### src/rtl/bcd_stopwatch_ctrl.sv
// Run/pause/clear stopwatch: a prescaler gates increment events into a cascaded
// BCD digit chain, with saturation at all nines.
module bcd_stopwatch_ctrl #(
    parameter int DIGITS   = 4,
    parameter int PRESCALE = 10
) (
    input  logic                  clk,
    input  logic                  rst,
    input  logic                  start,
    input  logic                  stop,
    input  logic                  clear,
    output logic [4*DIGITS-1:0]   digits,
    output logic                  running,
    output logic                  done,
    output logic                  step
);

    localparam int            PW        = (PRESCALE > 1) ? $clog2(PRESCALE) : 1;
    localparam logic [PW-1:0] PRESC_MAX = PW'(PRESCALE - 1);

    typedef enum logic [1:0] {S_IDLE, S_RUN, S_PAUSE, S_DONE} state_t;

    state_t              state_q, state_d;
    logic [PW-1:0]       presc_q, presc_d;
    logic [4*DIGITS-1:0] digits_q, digits_d;
    logic [4*DIGITS-1:0] digits_inc;
    logic                step_q, step_d;
    logic [DIGITS:0]     carry;
    logic                all_nines;
    logic                event_tick;

    // Ripple-carry decimal increment; carry out of the top digit means all nines.
    assign carry[0] = 1'b1;
    generate
        for (genvar gi = 0; gi < DIGITS; gi++) begin : g_digit
            logic [3:0] cur;
            assign cur = digits_q[4*gi +: 4];
            assign digits_inc[4*gi +: 4] = !carry[gi]     ? cur   :
                                           (cur == 4'd9)  ? 4'd0  : cur + 4'd1;
            assign carry[gi+1] = carry[gi] && (cur == 4'd9);
        end
    endgenerate

    assign all_nines  = carry[DIGITS];
    assign event_tick = (presc_q == PRESC_MAX);

    always_comb begin
        state_d  = state_q;
        presc_d  = presc_q;
        digits_d = digits_q;
        step_d   = 1'b0;
        if (clear) begin
            state_d  = S_IDLE;
            presc_d  = '0;
            digits_d = '0;
        end else begin
            case (state_q)
                S_IDLE: begin
                    // start and stop together behave as start immediately followed by stop
                    if (start) state_d = stop ? S_PAUSE : S_RUN;
                end
                S_RUN: begin
                    if (stop) begin
                        state_d = S_PAUSE;
                    end else if (event_tick) begin
                        presc_d = '0;
                        if (all_nines) begin
                            state_d = S_DONE;
                        end else begin
                            digits_d = digits_inc;
                            step_d   = 1'b1;
                        end
                    end else begin
                        presc_d = presc_q + PW'(1);
                    end
                end
                S_PAUSE: begin
                    if (start && !stop) state_d = S_RUN;
                end
                default: begin
                    state_d = state_q;
                end
            endcase
        end
    end

    always_ff @(posedge clk) begin
        if (rst) begin
            state_q  <= S_IDLE;
            presc_q  <= '0;
            digits_q <= '0;
            step_q   <= 1'b0;
        end else begin
            state_q  <= state_d;
            presc_q  <= presc_d;
            digits_q <= digits_d;
            step_q   <= step_d;
        end
    end

    assign digits  = digits_q;
    assign running = (state_q == S_RUN);
    assign done    = (state_q == S_DONE);
    assign step    = step_q;

endmodule

### config.mk
export PLATFORM = ihp-sg13g2
export DESIGN_NAME = bcd_stopwatch_ctrl
export DESIGN_NICKNAME = d
export VERILOG_FILES = /design/src/rtl/bcd_stopwatch_ctrl.sv
export SDC_FILE = /design/constraint.sdc
export NUM_CORES = 1
export LEC_CHECK = 0
export BUFFER_PORTS_ARGS = -buffer_cell sg13g2_buf_2
export CORE_MARGIN = 20
export CORE_UTILIZATION = 60
export DETAILED_ROUTE_END_ITERATION = 16
export GPL_TIMING_DRIVEN = 0
export PLACE_DENSITY = 0.81
export SLEW_MARGIN = 20
export SYNTH_ARGS = -nofsm -noshare
export SYNTH_HDL_FRONTEND = slang
export SYNTH_SLANG_ARGS = --single-unit
### constraint.sdc
create_clock -name clk -period 2.84 [get_ports clk]
set_input_delay 0.142 -clock clk [delete_from_list [all_inputs] [get_ports clk]]
set_output_delay 0.142 -clock clk [all_outputs]
set_load 0.005 [all_outputs]
==> metrics.csv, run 1 <==
metric,value,unit
vias,1267,
fmax,803,MHz
ant diodes,0,
CTS tree,built,
Die Span Y,105,µm
area fraction in compound gates after synthesis,0.0760,
Yosys cell types,29,
routed length on Metal3,1910,µm
DR iter-0 viols,107,
I/O pins,24,
Hold Slack,83.0,ps
Tapcells,0,
Worst slew margin,0.903,
CTS buffer count,5,
Max stage delay on crit path,260,ps
Fillers,186,
final WL,4560,µm
LEAKAGE,70.3,nW
Required @ worst endpoint,2940,ps
maxcap violations,0,
global route total overflow,0,
final worst setup slack,1600,ps
# hold bufs at CTS,0,
Tot Pwr,0.557,mW
Final Slew Violations,0,
drt via density,5.84,
"Cell Area, Synth",2510,µm²
Comb pwr share,0.030,
Switching Power,0.0806,mW
post-synthesis mux area share,0.0145,
# rows,16,
simple-gate share of the synthesized area,0.364,
CTS max path bufs,2,
unrepaired setup endpoints after global routing,false,
clk slew on worst S/H paths,70,ps
clk_skew,5.07,ps
XOR/XNOR share of the synthesized area,0.0463,
Clock Latency Late Sink,210,ps
antenna-violating nets left,0,
area delta synth->final,17.6,%
register area share after synthesis,0.450,
worst-path cell chain,nand2b_2 > nor4_2 > nand4_1 > buf_4 > nor3_2 > mux2_1,
GPL Wtd Cong,0.489,
Max VDD drop,1.16,mV
outcome,finished clean,
WP data arrival,1340,ps
Buffers on Ports,23,
Crit Path Class,flip-flop to flip-flop,
max-fanout violation count,0,
Total GRT Usage,0.0627,
area of the multi-input gates,1260,µm²
syn avg cell area,15.4,µm²
Setup WS pre-CTS,1610,ps
layout cell share with drive strength beyond 1,0.171,
Die Wd,105,µm
die area,10900,µm²
crit path max fanout,7,
flop2flop setup slack,1600,ps
# H-tree levels,2,
detailed-route wire length per cell,21.0,µm
sequential power share,0.782,
Metal4 routed WL,296,µm
crit path buf inv count,1,
vias in the first global route,1316,
Synth Instances,163,
"Setup violations, final",0,
initial antenna violation count,0,
initial core utilization,0.644,
synth warn,1,
largest net degree at the start of global routing,9,
Fin Setup TNS,0,ps
CP max stage cell,nor4_2,
#FFs+latches synth,23,
post_cts resized,0,
CP Capture Type,flip-flop,
post-layout min period,1240,ps
clk sinks,23,
Clk pwr share,0.187,
Tcrit/Tclk final,0.438,
"CP delay by family, top",simple AND/OR/NAND/NOR gates,
Worst Tran Pin Value,243,ps
Pre-antenna DRT Iters,4,
core area,3890,µm²
CP startpoint kind,flip-flop,
WL Metal2,2350,µm
FF+latch area,1130,µm²
"Setup Fix Bufs, Post-CTS",0,
pwr/cell area,189,nW/µm²
Final #Nets,223,
Final HPWL DP,3710,µm
Hold Path Class,input pin to flip-flop,
Pint,0.476,mW
first-pass GRT wire length,7550,µm
CTS root buf,buf_2,
"Hold Vio Cnt, Final",0,
switching share of total power,0.145,
DRC Markers,0,
largest family of logic cells by synthesized area,simple AND/OR/NAND/NOR gates,
==> final timing paths <==
check,start,to,cells after the start
min reg2reg,state_q[1],state_q[1],2
max,state_q[1],digits[14],6
min,start,state_q[1],2
max reg2reg,state_q[1],digits[14],6
==> cell usage in the layout, fill, tap and decap left out, types with 5 or more instances in the layout <==
master     n
dfrbpq_1  23
buf_2     28
o21ai_1    9
nand4_1   13
inv_1     13
nand3_1    8
tiehi     23
xnor2_1    7
buf_1      6
a21oi_1    9
or2_1      5
nand2b_1   5
nor2_1    22
nor2b_1    5
nand2_1    8
==> cells in the mapped netlist <==
master | n | area, µm²
nand2b_1 | 5 | 45.4
a221oi_1 | 1 | 14.5
and4_1 | 1 | 14.5
nand2b_2 | 1 | 14.5
or3_1 | 3 | 38.1
dfrbpq_1 | 23 | 1130
o21ai_1 | 9 | 81.6
nor2_1 | 22 | 160
and2_1 | 4 | 36.3
nor2b_1 | 5 | 45.4
nand4_1 | 13 | 142
buf_4 | 2 | 29.0
or2_1 | 5 | 45.4
tiehi | 1 | 7.26
nor3_2 | 2 | 32.7
xor2_1 | 1 | 14.5
nor3_1 | 4 | 36.3
a21o_1 | 1 | 12.7
buf_1 | 3 | 21.8
a21oi_1 | 9 | 81.6
nand2_2 | 1 | 10.9
nand2_1 | 8 | 58.1
xnor2_1 | 7 | 102
mux2_1 | 2 | 36.3
inv_1 | 12 | 65.3
or4_1 | 4 | 58.1
and3_1 | 3 | 38.1
nand3_1 | 8 | 72.6
nor4_2 | 3 | 65.3
==> layer usage <==
layer,share of wire,track usage
Metal2,0.52,0.164
Metal3,0.42,0.0941
Metal4,0.065,0.00318
Metal5,0,0
==> kinds of logic (layout without fill, tap and decap cells) <==
logic type,Yosys count,in the layout
other,1,23
buffers and inverters,17,49
multiplexers,2,2
flip-flops,23,23
AND/OR/NAND/NOR,92,92
XOR/XNOR,8,8
AO/OA/AOI/OAI,20,20
==> per-stage QoR <==
stage | utilization | cell area, µm² | std cells
global route | 0.757 | 2950 | 217
global placement | 0.739 | 2870 | 208
CTS | 0.757 | 2950 | 217
detailed placement | 0.744 | 2900 | 211
floorplan | - | 2670 | 185
finish | 0.757 | 2950 | 217
==> final cells by class <==
| type | instances | share of cell area |
|---|---|---|
| buffer | 5 | 0.0172 |
| clock buffer | 5 | 0.0154 |
| clock inverter | 1 | 0.00185 |
| inverter | 12 | 0.0222 |
| multi-input combinational | 122 | 0.426 |
| sequential | 23 | 0.382 |
| tie | 23 | 0.0567 |
| timing repair buffer | 26 | 0.0782 |
==> flip-flops by register name, summed over array words and instances, names as in the netlist <==
register,count
presc_q,4
state_q,2
digits,16
step,1
==> worst register-to-register path: cells and delay by family (launching register included) <==
kind	cells	stage delay (ps)
simple gates	4	640
flops	1	210
mux	1	170
buf+inv	1	130
==> power groups by stage <==
stage	clock network, mW	registers [mW]	logic, mW
floorplan	0	0.444	0.0100
global placement	0	0.444	0.0149
detailed placement	0	0.444	0.0164
CTS	0.107	0.435	0.0164
global route	0.120	0.434	0.0195
finish	0.104	0.436	0.0170
(Power assumes the default switching activity.)
==> inputs of run 2 (changes only) <==
--- a/config.mk
+++ b/config.mk
@@ -7,10 +7,10 @@
 export LEC_CHECK = 0
 export BUFFER_PORTS_ARGS = -buffer_cell sg13g2_buf_2
 export CORE_MARGIN = 20
-export CORE_UTILIZATION = 60
+export CORE_UTILIZATION = 56
 export DETAILED_ROUTE_END_ITERATION = 16
 export GPL_TIMING_DRIVEN = 0
-export PLACE_DENSITY = 0.81
+export PLACE_DENSITY = 0.76
 export SLEW_MARGIN = 20
 export SYNTH_ARGS = -nofsm -noshare
 export SYNTH_HDL_FRONTEND = slang
==> constraint.sdc (replaced) <==
create_clock -name clk -period 1.27 [get_ports clk]
set_input_delay 0.0635 -clock clk [delete_from_list [all_inputs] [get_ports clk]]
set_output_delay 0.0635 -clock clk [all_outputs]
set_load 0.005 [all_outputs]
==> run 2 against run 1 <==
  * Core utilization shrank 0.97 points
  * Count of clock-buffer cells in the layout is the same
  * Total power grew 120%
  * Hold slack gained 35 ps
  * First-iteration DRC count grew 13%
  * Global-route usage shrank 0.24 points
  * Maximum frequency grew 3.2%
  * Sequential share of layout area shrank 0.66 points
  * Critical path depth is the same
  * Final area grew 2.4%
  * Flip-flop and latch count is the same
==> metrics.csv, run 2 (synthesis results as in run 1) <==
metric,value,unit,change
Metal4 routed WL,106,µm,-64%
cell count after placement,211,,unchanged
Required @ worst endpoint,1360,ps,-1580 ps
# rows,16,,unchanged
Crit Path Class,flip-flop to flip-flop,,
Worst Reg-to-Reg Cells,6,,unchanged
# H-tree levels,2,,unchanged
first-pass GRT wire length,7550,µm,about the same
post-route cell area,3020,µm²,+2.4%
Hold Path Class,input pin to flip-flop,,
routed length on Metal3,2010,µm,+5.2%
clk sinks,23,,unchanged
"commonest non-fill, non-tap cell in the layout",buf_2,,
maxcap violations,0,,unchanged
pwr/cell area,412,nW/µm²,+120%
Worst Tran Pin Value,232,ps,-10.8 ps
Final #Nets,228,,+2.2%
Worst slew margin,0.908,,+0.00429
Largest register FFs,16,,unchanged
WP data arrival,1290,ps,-50 ps
clk_skew,5.07,ps,+0.00130 ps
crit path max fanout,4,,-3
ant diodes,0,,unchanged
layout cell share with drive strength beyond 1,0.203,,+0.0322
DRC Markers,0,,unchanged
Max VDD drop,4.47,mV,+280%
Total GRT Usage,0.0603,,-0.00243
vias in the first global route,1235,,-6.2%
DR iter-0 viols,121,,+13%
CP startpoint kind,flip-flop,,
CP Capture Type,flip-flop,,
Tapcells,0,,unchanged
WL Metal2,2590,µm,+10%
vias,1303,,+2.8%
final cell count without fillers,222,,+2.3%
"Setup violations, final",0,,unchanged
clk slew on worst S/H paths,70,ps,about the same
Final HPWL DP,3680,µm,-0.70%
Final Core Density,0.748,,-0.00971
drt via density,5.87,,+0.53%
flop2flop setup slack,60,ps,-1530 ps
LEAKAGE,75.4,nW,+7.3%
antenna-violating nets left,0,,unchanged
Die Wd,107,µm,+2.2%
max-fanout violation count,0,,unchanged
Hold Slack,118,ps,+34.9 ps
CTS buffer count,5,,unchanged
CTS root buf,buf_2,,
detailed-route wire length per cell,21.3,µm,+1.4%
Clock Latency Late Sink,200,ps,about the same
fmax,829,MHz,+3.2%
die area,11400,µm²,+4.4%
reg2reg start,state_q[1],,
final WL,4730,µm,+3.7%
Buffers on Ports,23,,unchanged
worst flop-to-flop path endpoint,digits[10],,
core area,4040,µm²,+3.7%
Die Span Y,107,µm,+2.2%
largest net degree at the start of global routing,9,,unchanged
outcome,finished clean,,
WHS Endpoint,state_q[1],,
"Hold Vio Cnt, Final",0,,unchanged
post-layout min period,1210,ps,-38.1 ps
Pre-antenna DRT Iters,4,,unchanged
initial antenna violation count,0,,unchanged
CTS tree,built,,
Final Slew Violations,0,,unchanged
hold_sp,stop,,
DP Area,2900,µm²,unchanged
GPL Wtd Cong,0.489,,about the same
area delta synth->final,20.4,%,
Fillers,193,,+3.8%
Tcrit/Tclk final,0.950,,+0.512
I/O pins,24,,unchanged
CTS max path bufs,2,,unchanged
hold path depth,3,,+1
most frequent cells in the layout,"28 x buf_2, 23 x tiehi, 22 x nor2_1",,
initial core utilization,0.621,,-0.0232
global route total overflow,0,,unchanged
-- run 2: changes by cell type in the layout (fill, tap and decap cells not counted), sizes merged --
cell	change
buf	+4
dlygate4sd3	+1
-- run 2: power by group --
part / total, mW / internal, mW / switching (mW)
sequential: 0.976 / 0.974 / 0.00142
clock: 0.228 / 0.0811 / 0.147
combinational: 0.0408 / 0.0126 / 0.0281
total: 1.24 / 1.07 / 0.176
-- run 2: worst max path at each step --
| stage | from | endpoint | slack (ps) | cells past startpoint |
|---|---|---|---|---|
| final | state_q[1] | digits[10] | 60 | 6 |
| after global placement | state_q[1] | digits[14] | 40 | 6 |
| after floorplan | state_q[1] | digits[2] | 170 | 6 |
| after CTS | state_q[1] | digits[14] | 7 | 6 |
| after detailed placement | state_q[1] | digits[14] | 30 | 6 |
| after global routing | state_q[1] | digits[10] | -0.5 | 6 |
-- run 2: final cells by class --
type                            instances  area [µm²]  area share
Buffer                                  5        50.8      0.0168
Tie cell                               23         167      0.0553
Clock buffer                            5        45.4      0.0150
Multi-Input combinational cell        122        1270       0.420
Clock inverter                          1        5.44     0.00180
Timing Repair Buffer                   31         283      0.0938
Inverter                               12        65.3      0.0216
Sequential cell                        23        1130       0.376
-- run 2: worst max-delay path, cell delays in order, from the launching register on --
cell	delay, ps
dfrbpq_2	210
nand2b_2	130
or4_1	250
buf_4	110
nor4_2	200
a21oi_1	110
nand2b_1	90
-- run 2: per-layer routing --
metal | part of all wire | up-vias | track usage
Metal2 | 0.55 | 595 | 0.159
Metal5 | 0.0032 | - | 0
Metal4 | 0.022 | 2 | 0
Metal1 | - | 680 | -
Metal3 | 0.43 | 26 | 0.0911
-- run 2: timing repair --
item / 4_1_cts / 5_1_grt
setup buffers: 0 / 4
hold endpoints to repair: 0 / 1
gates resized for setup: 0 / 7
endpoints found under the setup margin: 0 / 7
hold buffers: 0 / 1
-- run 2: metrics by stage --
step	setup WS (ps)	power (mW)	TNS, ps
2_1_floorplan	166	1.02	0
3_3_place_gp	42.5	1.03	0
3_5_place_dp	31.0	1.03	0
4_1_cts	6.79	1.25	0
5_1_grt	-0.527	1.28	-0.718
6_report	63.2	1.24	0
==> inputs of run 3 (changes only) <==
--- a/config.mk
+++ b/config.mk
@@ -5,12 +5,13 @@
 export SDC_FILE = /design/constraint.sdc
 export NUM_CORES = 1
 export LEC_CHECK = 0
+export ABC_AREA = 1
 export BUFFER_PORTS_ARGS = -buffer_cell sg13g2_buf_2
 export CORE_MARGIN = 20
-export CORE_UTILIZATION = 56
+export CORE_UTILIZATION = 57
 export DETAILED_ROUTE_END_ITERATION = 16
 export GPL_TIMING_DRIVEN = 0
-export PLACE_DENSITY = 0.76
+export PLACE_DENSITY = 0.77
 export SLEW_MARGIN = 20
 export SYNTH_ARGS = -nofsm -noshare
 export SYNTH_HDL_FRONTEND = slang
==> run 3 against run 2 <==
  * Synthesized cell count increased by 17%
  * Via count decreased by 3.6%
  * Largest power group unchanged
  * Worst setup slack improved by 3.5 ps
  * Clock skew increased by 2.8 ps
  * First-iteration DRC count decreased by 32%
  * Sequential power increased by 0.5%
  * Critical endpoint is now digits[9]
  * Flip-flop and latch count unchanged
  * Final area decreased by 0.96%
  * Non-clock buffer count decreased by 8
==> metrics.csv, run 3 <==
metric,value,unit,change
outcome,finished clean,,
crit path buf inv count,2,,+1
CP startpoint kind,flip-flop,,
pwr/cell area,419,nW/µm²,+1.7%
largest net degree at the start of global routing,9,,unchanged
Max stage delay on crit path,260,ps,about the same
DR iter-0 viols,82,,-32%
"most used cell, CP",nor2_2,,
routed length on Metal3,1740,µm,-14%
I/O pins,24,,unchanged
LEAKAGE,72.5,nW,-3.8%
Hold Slack,72.3,ps,-45.6 ps
fmax,831,MHz,+0.29%
"Cell Area, Synth",2540,µm²,+1.2%
drt via density,5.11,,-13%
Worst slew margin,0.908,,+0.000982
Yosys top cell area share,0.444,,-0.00547
clk_skew,7.91,ps,+2.84 ps
# hold bufs at CTS,0,,unchanged
WP data arrival,1280,ps,about the same
CTS tree,built,,
GPL Wtd Cong,0.488,,-0.22%
CTS root buf,buf_2,,
top-count cell post-synth,nand2_1,,
unrepaired setup endpoints after global routing,true,,
commonest cells in the netlist,"43 x nand2_1, 29 x nor2_1, 23 x dfrbpq_1",,
ranking of synthesized cells by area,"dfrbpq_1 44%, nand2_1 12%, nor2_1 8.3%, a21oi_1 4.6%, inv_1 4.5%",,
die area,11400,µm²,-0.34%
Die Wd,107,µm,-0.17%
Tapcells,0,,unchanged
Final HPWL DP,3620,µm,-1.6%
Synth area leader,dfrbpq_1,,
CP max stage cell,dfrbpq_1,,
initial antenna violation count,0,,unchanged
worst-path cell chain,nand2_2 > nor2_2 > nand2_2 > nor3_2 > buf_2 > inv_2 > nor2_2 > nor2_1 > nor2_2,,
Fillers,206,,+6.7%
max-fanout violation count,0,,unchanged
post-layout min period,1200,ps,-3.52 ps
Buffers on Ports,23,,unchanged
# H-tree levels,2,,unchanged
WL Metal2,2620,µm,+0.96%
core area,4010,µm²,-0.72%
maxcap violations,0,,unchanged
first-pass GRT wire length,7450,µm,-1.2%
most used flip-flop cell after synthesis,dfrbpq_1,,
clk sinks,23,,unchanged
antenna-violating nets left,0,,unchanged
layout cell share with drive strength beyond 1,0.203,,+0.000549
register area share after synthesis,0.444,,-0.00547
CTS max path bufs,2,,unchanged
most frequent cells in the layout,"43 x nand2_1, 29 x nor2_1, 29 x buf_2",,
vias,1256,,-3.6%
Max VDD drop,3.98,mV,-11%
CTS buffer count,5,,unchanged
#FFs+latches synth,23,,unchanged
area delta synth->final,17.8,%,
detailed-route wire length per cell,18.1,µm,-15%
Metal4 routed WL,102,µm,-3.8%
Synth Instances,191,,+17%
Final #Nets,252,,+11%
syn avg cell area,13.3,µm²,-14%
final WL,4460,µm,-5.7%
uppermost layer routed,Metal4,,
Clock Latency Late Sink,190,ps,about the same
Tcrit/Tclk final,0.947,,-0.00277
synth warn,1,,unchanged
Largest register FFs,16,,unchanged
crit path max fanout,8,,+4
CP Capture Type,flip-flop,,
Crit Path Class,flip-flop to flip-flop,,
Total GRT Usage,0.0596,,-0.000701
clk slew on worst S/H paths,70,ps,about the same
Pre-antenna DRT Iters,4,,unchanged
# rows,16,,unchanged
Required @ worst endpoint,1350,ps,about the same
"Setup violations, final",0,,unchanged
vias in the first global route,1277,,+3.4%
Hold Path Class,input pin to flip-flop,,
global route total overflow,0,,unchanged
ant diodes,0,,unchanged
"commonest non-fill, non-tap cell in the layout",nand2_1,,
Worst Tran Pin Value,229,ps,-2.46 ps
Yosys cell types,22,,-24%
DRC Markers,0,,unchanged
initial core utilization,0.633,,+0.0122
Tot Pwr,1.25,mW,+0.70%
Final Slew Violations,0,,unchanged
"CP delay by family, top",simple AND/OR/NAND/NOR gates,,
Die Span Y,107,µm,-0.17%
Final Core Density,0.746,,-0.00183
"Hold Vio Cnt, Final",0,,unchanged
## run 3: cell types whose count changed in the layout (fill, tap and decap cells not counted), sizes merged, moves of 3 or more
| cell | delta |
|---|---|
| nand2 | +39 |
| and3 | -3 |
| and2 | -4 |
| a21oi | +4 |
| nand2b | -5 |
| buf | -7 |
| nand4 | -8 |
| or4 | -4 |
| inv | +13 |
| or2 | -5 |
| nor2 | +16 |
## run 3: report_power, final
group	switching, mW	internal (mW)
Sequential	0.00429	0.977
Clock	0.142	0.0812
Combinational	0.0321	0.0162
## run 3: kinds of logic after synthesis
group | Yosys count | share of synthesized area
buffers and inverters | 26 | 0.0637
other | 1 | 0.00286
flip-flops | 23 | 0.444
AND/OR/NAND/NOR | 114 | 0.378
AO/OA/AOI/OAI | 20 | 0.0715
XOR/XNOR | 7 | 0.0401
## run 3: stage by stage
| stage | TNS [ps] | setup WS (ps) | instance area, µm² | std cells |
|---|---|---|---|---|
| after global placement | 0 | 109 | 2900 | 236 |
| after detailed placement | 0 | 54.1 | 2930 | 239 |
| after CTS | 0 | 22.0 | 2980 | 245 |
| final | 0 | 66.7 | 2990 | 246 |
| after global routing | -370 | -55.5 | 2990 | 246 |
| after floorplan | 0 | 240 | 2700 | 213 |
## run 3: path summary, 6_finish.rpt
check	start	end	slack, ps	cells after the start
setup / recovery	digits[0]	digits[9]	70	9
hold / removal	clear	digits[7]	70	4
setup reg to reg	digits[0]	digits[9]	70	9
hold reg to reg	digits[10]	digits[10]	330	2
## run 3: per-layer routing
metal | GRT usage | up-vias
Metal1 | - | 708
Metal4 | 0 | 0
Metal3 | 0.0810 | 21
Metal2 | 0.169 | 527
Metal5 | 0 | -
## run 3: cell type report
class | count | area, µm² | area share
repair buffers | 27 | 240 | 0.0801
plain buffers | 1 | 7.26 | 0.00243
clock buffers | 5 | 45.4 | 0.0152
clock inverters | 1 | 5.44 | 0.00182
multi-input cells | 141 | 1240 | 0.415
tie cells | 23 | 167 | 0.0559
flip-flops and latches | 23 | 1130 | 0.378
inverters | 25 | 154 | 0.0516
## run 3: timing repair
action | in CTS | in global routing
setup buffers | 0 | 1
gates resized for setup | 0 | 2
endpoints found under the setup margin | 0 | 16
## run 3: worst register-to-register path, delay by kind of cell (launching register included)
kind          cells  stage delay, ps
buf+inv           2             210
flops             1             260
simple gates      7             610
